## src/rtl/match_sequencer_pkg.sv

```systemverilog
// match_sequencer shared definitions: FSM state encoding and
// reset-default values for the configuration registers.
package match_sequencer_pkg;

    typedef enum logic [1:0] {
        IDLE = 2'd0,
        RUN  = 2'd1,
        DONE = 2'd2
    } state_t;

    localparam int MATCH_A_RST = 5;
    localparam int MATCH_B_RST = 3;
    localparam int LIMIT_RST   = 15;

endpackage

```

## src/rtl/match_sequencer_tick.sv

```systemverilog
// tick_gen: prescaler counting 0..TICK_DIV-1 while enabled.
// Ports: clk, rst (sync, high), clr (sync clear), en, tick (1-cycle).
module tick_gen #(
    parameter int TICK_DIV = 1
) (
    input  logic clk,
    input  logic rst,
    input  logic clr,
    input  logic en,
    output logic tick
);

    localparam int PW = (TICK_DIV > 1) ? $clog2(TICK_DIV) : 1;
    localparam logic [PW-1:0] LAST = PW'(TICK_DIV - 1);

    logic [PW-1:0] pre;

    assign tick = en && !clr && (pre == LAST);

    always_ff @(posedge clk) begin
        if (rst || clr) begin
            pre <= '0;
        end else if (en) begin
            if (tick) begin
                pre <= '0;
            end else begin
                pre <= pre + PW'(1);
            end
        end
    end

endmodule

```

## src/rtl/match_sequencer.sv

```systemverilog
// match_sequencer: steps a counter 0..limit at a prescaled rate
// and flags when count equals either match value.
// Ports: clk, rst (sync, high); start/stop run control;
// cfg_we + cfg_* config load (IDLE only);
// busy, count, result, done registered status outputs.
module match_sequencer
    import match_sequencer_pkg::*;
#(
    parameter int TICK_DIV = 1,
    parameter int CW       = 4
) (
    input  logic          clk,
    input  logic          rst,
    input  logic          start,
    input  logic          stop,
    input  logic          cfg_we,
    input  logic [CW-1:0] cfg_match_a,
    input  logic [CW-1:0] cfg_match_b,
    input  logic [CW-1:0] cfg_limit,
    input  logic          cfg_continuous,
    output logic          busy,
    output logic [CW-1:0] count,
    output logic          result,
    output logic          done
);

    state_t        state, state_n;
    logic [CW-1:0] cnt_n;
    logic [CW-1:0] ma, mb, lim;
    logic [CW-1:0] ma_n, mb_n, lim_n;
    logic          cont, cont_n;
    logic          tick;
    logic          pclr;
    logic          pen;

    // Prescaler only runs in RUN; a stop also restarts it.
    assign pen  = (state == RUN);
    assign pclr = (state != RUN) || stop;

    tick_gen #(
        .TICK_DIV(TICK_DIV)
    ) u_tick (
        .clk (clk),
        .rst (rst),
        .clr (pclr),
        .en  (pen),
        .tick(tick)
    );

    always_comb begin
        state_n = state;
        cnt_n   = count;
        ma_n    = ma;
        mb_n    = mb;
        lim_n   = lim;
        cont_n  = cont;

        // Config visible immediately so a start in the
        // same cycle runs with the freshly loaded values.
        if (state == IDLE && cfg_we) begin
            ma_n   = cfg_match_a;
            mb_n   = cfg_match_b;
            lim_n  = cfg_limit;
            cont_n = cfg_continuous;
        end

        unique case (state)
            IDLE: begin
                if (start && !stop) begin
                    state_n = RUN;
                    cnt_n   = '0;
                end
            end
            RUN: begin
                if (stop) begin
                    state_n = IDLE;
                    cnt_n   = '0;
                end else if (tick) begin
                    if (count == lim) begin
                        if (cont) begin
                            cnt_n = '0;
                        end else begin
                            state_n = DONE;
                        end
                    end else begin
                        cnt_n = count + CW'(1);
                    end
                end
            end
            DONE: begin
                state_n = IDLE;
            end
            default: begin
                state_n = IDLE;
            end
        endcase
    end

    always_ff @(posedge clk) begin
        if (rst) begin
            state  <= IDLE;
            count  <= '0;
            busy   <= 1'b0;
            result <= 1'b0;
            done   <= 1'b0;
            ma     <= CW'(MATCH_A_RST);
            mb     <= CW'(MATCH_B_RST);
            lim    <= CW'(LIMIT_RST);
            cont   <= 1'b0;
        end else begin
            state  <= state_n;
            count  <= cnt_n;
            ma     <= ma_n;
            mb     <= mb_n;
            lim    <= lim_n;
            cont   <= cont_n;
            busy   <= (state_n != IDLE);
            done   <= (state_n == DONE);
            // Registered from next-count so it lines up with count.
            result <= (state_n == RUN)
                   && ((cnt_n == ma_n) || (cnt_n == mb_n));
        end
    end

endmodule

```

## config.mk

```make
export PLATFORM = ihp-sg13g2
export DESIGN_NAME = match_sequencer
export DESIGN_NICKNAME = d
export VERILOG_FILES = /design/src/rtl/match_sequencer_pkg.sv /design/src/rtl/match_sequencer_tick.sv /design/src/rtl/match_sequencer.sv
export SDC_FILE = /design/constraint.sdc
export NUM_CORES = 1
export LEC_CHECK = 0
export CORE_MARGIN = 24
export CORE_UTILIZATION = 35
export DETAILED_ROUTE_END_ITERATION = 10
export DONT_BUFFER_PORTS = 1
export PLACE_DENSITY = 0.5
export RECOVER_POWER = 25
export SYNTH_ARGS = -nofsm -noshare
export SYNTH_HDL_FRONTEND = slang
export SYNTH_SLANG_ARGS = --single-unit
```

## constraint.sdc

```tcl
create_clock -name clk -period 1.6 [get_ports clk]
set_input_delay 0.32 -clock clk [delete_from_list [all_inputs] [get_ports clk]]
set_output_delay 0.32 -clock clk [all_outputs]
set_load 0.005 [all_outputs]
```

==> impl_metrics.py, run 1 <==
metrics = {
    "outcome": {
        "outcome": "completed",
    },
    "finish": {
        "syn_to_final_growth_pct": 12.9,
        "antenna_cells": 0,
        "final_area_um2": 2760,
        "nNetsFinal": 204,
        "fillers": 431,
        "drive_above_1_share_pct": 5.91,
    },
    "global_route": {
        "grt_pass1_wl_mm": 7.39,
        "grt_max_degree": 20,
        "first_global_vias": 1103,
        "track_usage_pct": 3.93,
        "antenna_found_initial": 0,
        "grt.overflow.total": 0,
    },
    "setup_path": {
        "cp.arrival_ns": 1.50,
        "end_kind": "register",
        "criticalPathCategory": "reg2reg",
        "crit_path_top_delay_cell": "dfrbpq_1",
        "max_stage_delay_ns": 0.21,
        "path_max_fanout": 8,
        "cp-start-kind": "register",
        "path_cells": "xnor2_1 -> nand4_1 -> buf_4 -> buf_1 -> and2_1 -> o21ai_1 -> buf_2 -> xnor2_1 -> nand4_1 -> a221oi_1",
        "cp_data_required_time_ns": 1.65,
    },
    "yosys": {
        "yosys-top-cells-area": "dfrbpq_1 (44%), mux2_1 (12%), xnor2_1 (5.9%)",
        "synth_compound_area_share_pct": 6.46,
        "synth_commonest_cells": "dfrbpq_1 (22), mux2_1 (16), or2_1 (11)",
        "synth_ff_type": "dfrbpq_1",
        "ys_types": 30,
        "synth_seq_cells": 22,
        "yosysMostFrequentCell": "dfrbpq_1",
        "synthesis.yosys.warnings": 1,
        "syn_area_um2": 2440,
        "seq_area_frac_synth_pct": 44.1,
        "netlist_instances": 149,
        "synth_top_area_share_pct": 44.1,
        "muxShareOfSynthArea_pct": 11.9,
        "yosys.area.top_type": "dfrbpq_1",
        "synth_comb_area_leader": "simple AND/OR/NAND/NOR gates",
        "synthXorXnorAreaFrac_pct": 5.94,
        "syn_area_per_cell_um2": 16.4,
        "synthSimpleGateAreaFrac_pct": 26.9,
    },
    "die": {
        "core-area_um2": 6630,
        "die_y_um": 132,
        "dieWidth_um": 132,
        "io_pins": 25,
        "rows": 21,
        "dieArea_um2": 17300,
        "nWellTaps": 0,
        "initial_utilization_pct": 36.8,
    },
    "pwr": {
        "p_per_area_nw_per_um2": 400,
        "clkPwrFrac_pct": 22.6,
        "intPower_uw": 917,
        "switching_power_uw": 185,
        "power_frac_seq_pct": 68.8,
        "cellLeakagePower_nw": 247,
        "swShare_pct": 16.7,
        "comb_power_share_pct": 8.6,
        "finalPower_mw": 1.10,
        "peakVddDrop_mv": 4.82,
    },
    "detailed_routing": {
        "dr_total_vias": 1101,
        "vias_per_cell": 5.92,
        "route.detailed.drc": 0,
        "first_iter_violations": 37,
        "metal2_length_mm": 2.63,
        "wl_mm": 4.86,
        "wl_metal4_um": 157,
        "routedWlPerCell_um": 26.1,
        "final_antenna_net_count": 0,
        "drt_first_pass_iters": 4,
        "dr_wl_metal3_mm": 2.07,
    },
    "sta": {
        "fmax_mhz": 688,
        "worstMarginPinSlew_ns": 0.209,
        "drv_fanout": 0,
        "slew_violations": 0,
        "setup_violations": 0,
        "hold_viol": 0,
        "worst_hold_slack_ns": 0.178,
        "slew_headroom_pct": 91.7,
        "rsz0062_at_grt": "false",
        "period_needed_ns": 1.45,
        "min_period_over_period_pct": 90.8,
        "final.setup_skew_ns": 0.00820,
        "final.setup.tns_ns": 0,
    },
    "cts": {
        "clk_pin_slew_worst_paths_ns": 0.05,
        "numCtsBuffers": 5,
        "clock_latency_ns": 0.20,
        "cts_sinks": 22,
        "cts.root.buffer_cell": "buf_4",
        "hold_buffers": 0,
        "ctsHtreeMaxLevel": 2,
        "cts_tree": "done",
        "cts_buffer_depth": 2,
    },
    "hold_path": {
        "hp-class": "in2reg",
    },
    "flow_run": {
        "maxCapViolCount": 0,
    },
    "placed_design": {
        "place_congestion": 0.489,
        "hpwl_mm": 3.89,
        "placed_area_um2": 2630,
        "io_buffers": 0,
    },
}
-- state kept, by name, indices dropped and copies added (netlist names) --
name,count
busy,1
cont,1
count,4
done,1
lim,4
ma,4
mb,4
result,1
state,1
u_tick.pre,1
-- power by group through the flow --
stage / logic [mW] / clock network [mW] / registers, mW
2_1_floorplan: 0.0818 / 0 / 0.764
3_3_place_gp: 0.0935 / 0 / 0.766
3_5_place_dp: 0.0945 / 0 / 0.767
4_1_cts: 0.0955 / 0.259 / 0.758
5_1_grt: 0.106 / 0.279 / 0.759
6_report: 0.0952 / 0.249 / 0.758
-- worst paths after layout --
path	from	to	slack [ns]	cells past startpoint
setup reg to reg	lim[3]	result	0.15	10
hold / removal	rst	count[0]	0.18	1
setup / recovery	lim[3]	result	0.15	10
hold reg to reg	cont	done	0.35	1
-- timing repair --
item                       CTS  global route
setup endpoints to repair    0             1
hold endpoints to repair     0             0
setup buffers                0             3
resized for setup            0             2
-- per-layer routing --
layer / track usage, % / vias up / share of wire [%]
Metal1: - / 588 / -
Metal2: 9.80 / 487 / 54
Metal3: 6.31 / 26 / 43
Metal4: 0 / 0 / 3.2
Metal5: 0 / - / 0
-- placed cells by master, fill, tap and decap left out, types with 2 or more instances in the layout --
cell,n
xnor2_1,10
nor2_1,8
nor4_1,5
and3_1,2
nor2_2,2
nand4_1,7
nand2_1,7
buf_2,2
nor2b_1,7
nand2b_1,5
and2_1,2
dfrbpq_1,22
or2_1,11
mux2_1,16
a21oi_1,5
buf_1,10
tiehi,22
o21ai_1,5
buf_4,7
nand3_1,4
inv_1,12
nor3_1,2
or3_1,3
a221oi_1,3
nand3b_1,2
-- cell type report --
cell class / instances / area, µm² / area share, %
clock buffers: 5 / 72.6 / 2.63
clock inverters: 2 / 10.9 / 0.395
inverters: 10 / 54.4 / 1.97
multi-input cells: 110 / 1250 / 45.5
flip-flops and latches: 22 / 1080 / 39.1
tie cells: 23 / 167 / 6.06
repair buffers: 14 / 120 / 4.34
-- cell families (layout without fill, tap and decap cells) --
logic type                Yosys count  count (layout)
muxes                              16              16
xor gates and xnor gates           10              10
and+or+nand+nor                    69              69
AOI/OAI and AO/OA                  15              15
buffers and inverters              15              31
DFF                                22              22
other                               2              23
-- worst max-delay path, delay by kind of cell (launching register included) --
kind / cells / cell delay [ns]
AND/OR/NAND/NOR: 3 / 0.32
buffers and inverters: 3 / 0.34
XOR/XNOR: 2 / 0.20
flip-flops: 1 / 0.21
AO/OA/AOI/OAI: 2 / 0.24
-- per-stage QoR --
step | cells | setup WS [ns] | utilization, %
after floorplan | 170 | 0.233 | -
after global placement | 176 | 0.106 | 39.7
after detailed placement | 176 | 0.0597 | 39.7
after CTS | 183 | 0.0521 | 41.0
after global routing | 186 | 0.00128 | 41.6
final | 186 | 0.147 | 41.6
No activity file was read; power rests on OpenSTA's default activity.
==> run 2: changes to the inputs <==
Settings changed: GPL_TIMING_DRIVEN set to 0.
==> run 2 against run 1 <==
Effect of this change: the flow now finishes with violations (setup timing); highest routed layer unchanged; largest power group unchanged; flip-flop and latch count stayed put; hold slack better by 0.063 ns; register-to-register slack worse by 0.19 ns; final cell count stayed put; critical path depth is 1 lower; power is 0.44% higher; global-route usage is 0.20 points higher; design area is 0.79% higher; via count is 2.7% higher; core utilization is 0.33 points higher; clock skew is 0.0050 ns lower; maximum frequency is 12% lower.
==> impl_metrics.py, run 2 (synthesis results as in run 1) <==
metrics = {
    "hold_path": {
        "hp-start": "cfg_continuous",
        "worstHoldPathCells": 2,
        "hp-class": "in2reg",
        "hold-path-endpoint": "cont",
    },
    "global_route": {
        "grt.overflow.total": 0,
        "antenna_found_initial": 0,
        "grt_max_degree": 9,
        "grt_pass1_wl_mm": 7.77,
        "first_global_vias": 1177,
        "track_usage_pct": 4.13,
    },
    "finish": {
        "layout.cells.most_common_list": "tiehi (22), dfrbpq_1 (18), mux2_1 (16)",
        "mostFrequentLayoutCell": "tiehi",
        "syn_to_final_growth_pct": 13.7,
        "antenna_cells": 0,
        "drive_above_1_share_pct": 8.06,
        "final_area_um2": 2780,
        "nNetsFinal": 204,
    },
    "die": {
        "rows": 21,
        "nWellTaps": 0,
        "io_pins": 25,
        "dieWidth_um": 132,
        "core-area_um2": 6630,
        "die_y_um": 132,
        "initial_utilization_pct": 36.8,
        "dieArea_um2": 17300,
    },
    "sta": {
        "worstMarginPinSlew_ns": 0.245,
        "drv_fanout": 0,
        "worst_slack_ns": -0.0443,
        "slew_violations": 0,
        "period_needed_ns": 1.64,
        "slew_headroom_pct": 90.2,
        "final.setup_skew_ns": 0.00317,
        "worst_hold_slack_ns": 0.242,
        "fmax_mhz": 608,
        "setup_violations": 1,
        "min_period_over_period_pct": 103,
        "hold_viol": 0,
        "rsz0062_at_grt": "true",
    },
    "detailed_routing": {
        "wl_mm": 4.97,
        "first_iter_violations": 33,
        "drt_first_pass_iters": 4,
        "dr_total_vias": 1131,
        "vias_per_cell": 6.08,
        "final_antenna_net_count": 0,
        "routedWlPerCell_um": 26.7,
        "route.detailed.drc": 0,
    },
    "setup_path": {
        "reg2reg_setup_slack_ns": -0.04,
        "cp_data_required_time_ns": 1.64,
        "end_kind": "register",
        "regToRegStartpoint": "count[2]",
        "criticalPathCategory": "reg2reg",
        "r2r-end": "result",
        "cp.arrival_ns": 1.69,
        "path_max_fanout": 8,
        "r2r_cells": 9,
        "cp-start-kind": "register",
    },
    "pwr": {
        "peakVddDrop_mv": 2.94,
        "p_per_area_nw_per_um2": 398,
        "finalPower_mw": 1.11,
        "cellLeakagePower_nw": 247,
    },
    "cts": {
        "hold_buffers": 0,
        "cts_buffer_depth": 2,
        "cts_sinks": 22,
        "cts_tree": "done",
        "ctsHtreeMaxLevel": 2,
        "numCtsBuffers": 5,
        "cts.root.buffer_cell": "buf_4",
        "clk_pin_slew_worst_paths_ns": 0.04,
        "clock_latency_ns": 0.19,
    },
    "outcome": {
        "failed_checks": "setup timing",
        "outcome": "finished with violations",
    },
    "placed_design": {
        "dp_slack_ns": -0.241,
        "place_congestion": 0.490,
        "io_buffers": 0,
        "placed_area_um2": 2620,
        "hpwl_mm": 3.98,
    },
    "flow_run": {
        "maxCapViolCount": 0,
    },
}
==> run 2: worst max-delay path by stage <==
stage / start / end / slack [ns] / cells after the start
3_5_place_dp: count[3] / result / -0.24 / 9
2_1_floorplan: stop / result / 0.23 / 8
4_1_cts: count[3] / result / -0.08 / 9
3_3_place_gp: count[3] / result / -0.1 / 8
6_report: count[2] / result / -0.04 / 9
5_1_grt: count[2] / result / -0.18 / 9
==> run 2: timing repair <==
item / in CTS / in global routing
pin swaps: 7 / 1
gates resized for setup: 10 / 0
setup buffers: 6 / 0
endpoints found under the setup margin: 1 / 1
==> run 2: per-stage QoR <==
step / cells / setup TNS (ns) / utilization (%)
after floorplan: 170 / 0 / -
after global placement: 170 / -0.0964 / 39.1
after detailed placement: 174 / -0.241 / 39.6
after CTS: 186 / -0.0751 / 41.9
after global routing: 186 / -0.183 / 41.9
final: 186 / -0.0443 / 41.9
==> run 2: cell type report <==
cell class / instances / area, µm²
Timing Repair Buffer: 9 / 88.9
Tie cell: 23 / 167
Fill cell: 431 / 3850
Buffer: 5 / 45.4
Inverter: 10 / 54.4
Clock buffer: 5 / 72.6
Clock inverter: 2 / 10.9
Multi-Input combinational cell: 110 / 1250
Sequential cell: 22 / 1090
==> run 2: worst max-delay path, cell delays in order, from the launching register on <==
cell and delay, ns:
dfrbpq_2 0.24, xnor2_1 0.11, nand4_1 0.16, buf_4 0.12, buf_8 0.08, mux2_1 0.12
a22oi_1 0.18, xnor2_1 0.14, nand4_1 0.17, a221oi_1 0.18
==> run 2: power breakdown <==
part,switching (mW),internal [mW],total (mW)
clock,0.126,0.119,0.245
sequential,0.00919,0.750,0.759
combinational,0.0516,0.0513,0.103
==> run 2: routing by layer <==
| metal | part of all wire, % | vias to the layer above | GRT usage, % | routed length [µm] |
|---|---|---|---|---|
| Metal5 | 0 | - | 0 | 0 |
| Metal4 | 2.6 | 0 | 0 | 129 |
| Metal3 | 44 | 27 | 6.59 | 2180 |
| Metal2 | 54 | 522 | 10.3 | 2660 |
| Metal1 | - | 582 | - | - |
==> run 3: changes to the inputs <==
Settings changed: PLACE_DENSITY 0.5 to 0.52.
Clock period 1.6 ns to 1.5 ns, I/O delays scaled along.
==> run 3 against run 2 <==
Effect of this change: combinational power up 5%; clock skew up 0.0032 ns; final cell count up 4.3%; the flow still finishes with violations (setup timing); highest routed layer unchanged; non-clock buffer count up 8; largest power group unchanged; critical path depth unchanged; global-route usage about the same; core utilization up 1.2 points; clock power up 8.2%; maximum frequency up 2.3%.
==> impl_metrics.py, run 3 (synthesis results as in run 1) <==
metrics = {
    "outcome": {
        "outcome": "finished with violations",
        "failed_checks": "setup timing",
    },
    "detailed_routing": {
        "drt_first_pass_iters": 4,
        "route.detailed.drc": 0,
        "wl_mm": 4.81,
        "final_antenna_net_count": 0,
        "first_iter_violations": 29,
        "vias_per_cell": 5.69,
        "dr_total_vias": 1104,
        "routedWlPerCell_um": 24.8,
    },
    "pwr": {
        "intPower_uw": 981,
        "swShare_pct": 17.0,
        "comb_power_share_pct": 9.2,
        "power_frac_seq_pct": 68.4,
        "peakVddDrop_mv": 1.78,
        "clkPwrFrac_pct": 22.4,
        "switching_power_uw": 200,
        "cellLeakagePower_nw": 243,
        "p_per_area_nw_per_um2": 414,
    },
    "sta": {
        "final.setup_skew_ns": 0.00635,
        "slew_headroom_pct": 89.8,
        "worst_hold_slack_ns": 0.215,
        "worstMarginPinSlew_ns": 0.255,
        "rsz0062_at_grt": "true",
        "min_period_over_period_pct": 107,
        "drv_fanout": 0,
        "setup_violations": 2,
        "period_needed_ns": 1.61,
        "hold_viol": 0,
        "fmax_mhz": 622,
        "worst_slack_ns": -0.108,
        "slew_violations": 0,
    },
    "cts": {
        "ctsHtreeMaxLevel": 2,
        "clock_latency_ns": 0.19,
        "clk_pin_slew_worst_paths_ns": 0.04,
        "cts_tree": "done",
        "cts_sinks": 22,
        "cts.root.buffer_cell": "buf_4",
        "cts_buffer_depth": 2,
        "hold_buffers": 0,
        "numCtsBuffers": 5,
    },
    "placed_design": {
        "place_congestion": 0.484,
        "numPlacedInstances": 174,
        "io_buffers": 0,
        "hpwl_mm": 3.85,
    },
    "setup_path": {
        "crit_path_top_delay_cell": "dfrbpq_2",
        "r2r_cells": 9,
        "path_max_fanout": 7,
        "cp-start-kind": "register",
        "end_kind": "register",
        "cp_data_required_time_ns": 1.54,
        "cp.arrival_ns": 1.65,
        "max_stage_delay_ns": 0.24,
        "path_delay_family": "compound AO/OA/AOI/OAI gates",
        "crit_cells": 9,
        "criticalPathCategory": "reg2reg",
        "path_cells": "xnor2_1 -> nand4_1 -> buf_4 -> buf_8 -> mux2_1 -> a22oi_1 -> xnor2_1 -> nand4_1 -> a221oi_1",
        "crit_buf_inv": 2,
    },
    "global_route": {
        "first_global_vias": 1219,
        "metal3_usage_pct": 6.55,
        "grt_max_degree": 9,
        "antenna_found_initial": 0,
        "grt.overflow.total": 0,
        "grt-busiest-layer": "Metal2",
        "metal2_usage_pct": 10.3,
        "track_usage_pct": 4.11,
        "grt_pass1_wl_mm": 7.95,
        "gr-usage-metal4_pct": 0,
    },
    "die": {
        "io_pins": 25,
        "dieWidth_um": 132,
        "rows": 21,
        "core-area_um2": 6630,
        "die_y_um": 132,
        "nWellTaps": 0,
        "initial_utilization_pct": 36.8,
        "dieArea_um2": 17300,
    },
    "finish": {
        "ff_latch_area_um2": 1090,
        "layout.cells.most_common_list": "tiehi (22), dfrbpq_1 (18), mux2_1 (16)",
        "drive_above_1_share_pct": 10.8,
        "fillers": 427,
        "nNetsFinal": 212,
        "mostFrequentLayoutCell": "tiehi",
        "multi_input_area_um2": 1260,
        "syn_to_final_growth_pct": 16.9,
        "fin_cells": 194,
        "antenna_cells": 0,
    },
    "hold_path": {
        "worstHoldPathCells": 2,
        "hp-class": "in2reg",
    },
    "flow_run": {
        "maxCapViolCount": 0,
    },
}
run 3: changes by cell type in the layout (fill, tap and decap cells not counted):
| cell | before | now |
|---|---|---|
| buf_2 | 1 | 6 |
| buf_8 | 1 | 2 |
| buf_1 | 10 | 13 |
| buf_4 | 7 | 6 |
| and2_1 | 2 | 1 |
| and2_2 | 0 | 1 |
run 3: stage by stage:
stage | instance area (µm²) | setup slack (ns) | util, % | TNS (ns) | total power [mW]
final | 2860 | -0.108 | 43.1 | -0.176 | 1.18
after global routing | 2860 | -0.215 | 43.1 | -0.409 | 1.23
after CTS | 2860 | -0.104 | 43.2 | -0.248 | 1.20
after detailed placement | 2620 | -0.294 | 39.6 | -0.294 | 0.925
after global placement | 2590 | -0.116 | 39.1 | -0.116 | 0.920
after floorplan | 2590 | 0.141 | - | 0 | 0.902
run 3: power groups by stage:
stage / combinational [mW] / clock (mW) / sequential, mW
after floorplan: 0.0873 / 0 / 0.815
after global placement: 0.103 / 0 / 0.817
after detailed placement: 0.107 / 0 / 0.818
after CTS: 0.109 / 0.281 / 0.808
after global routing: 0.122 / 0.302 / 0.810
final: 0.108 / 0.265 / 0.808
run 3: timing repair:
item                                    CTS  global route
gates resized for setup                  10             6
setup buffers                            19             1
pin swaps                                10             7
endpoints found under the setup margin    1             3
run 3: worst reg2reg max path: cells and delay by family (launching register included):
| family | cells | stage delay (ns) |
|---|---|---|
| xor gates and xnor gates | 2 | 0.25 |
| AOI/OAI and AO/OA | 2 | 0.33 |
| muxes | 1 | 0.13 |
| DFF | 1 | 0.24 |
| buffers and inverters | 2 | 0.20 |
| and+or+nand+nor | 2 | 0.31 |
run 3: layout make-up:
| class | instances | area share (%) |
|---|---|---|
| Buffer | 5 | 1.59 |
| Clock buffer | 5 | 2.54 |
| Clock inverter | 2 | 0.381 |
| Inverter | 10 | 1.91 |
| Multi-Input combinational cell | 110 | 44.0 |
| Sequential cell | 22 | 38.0 |
| Tie cell | 23 | 5.84 |
| Timing Repair Buffer | 17 | 5.78 |
run 3: final timing paths:
| path | start | end | slack, ns |
|---|---|---|---|
| max reg2reg | count[2] | result | -0.11 |
| max | count[2] | result | -0.11 |
| min | cfg_continuous | cont | 0.21 |
| min reg2reg | cont | done | 0.35 |
run 3: routing by layer:
layer	share of wire [%]	wire length, µm
Metal5	0	0
Metal4	1.5	72
Metal2	54	2610
Metal3	44	2130
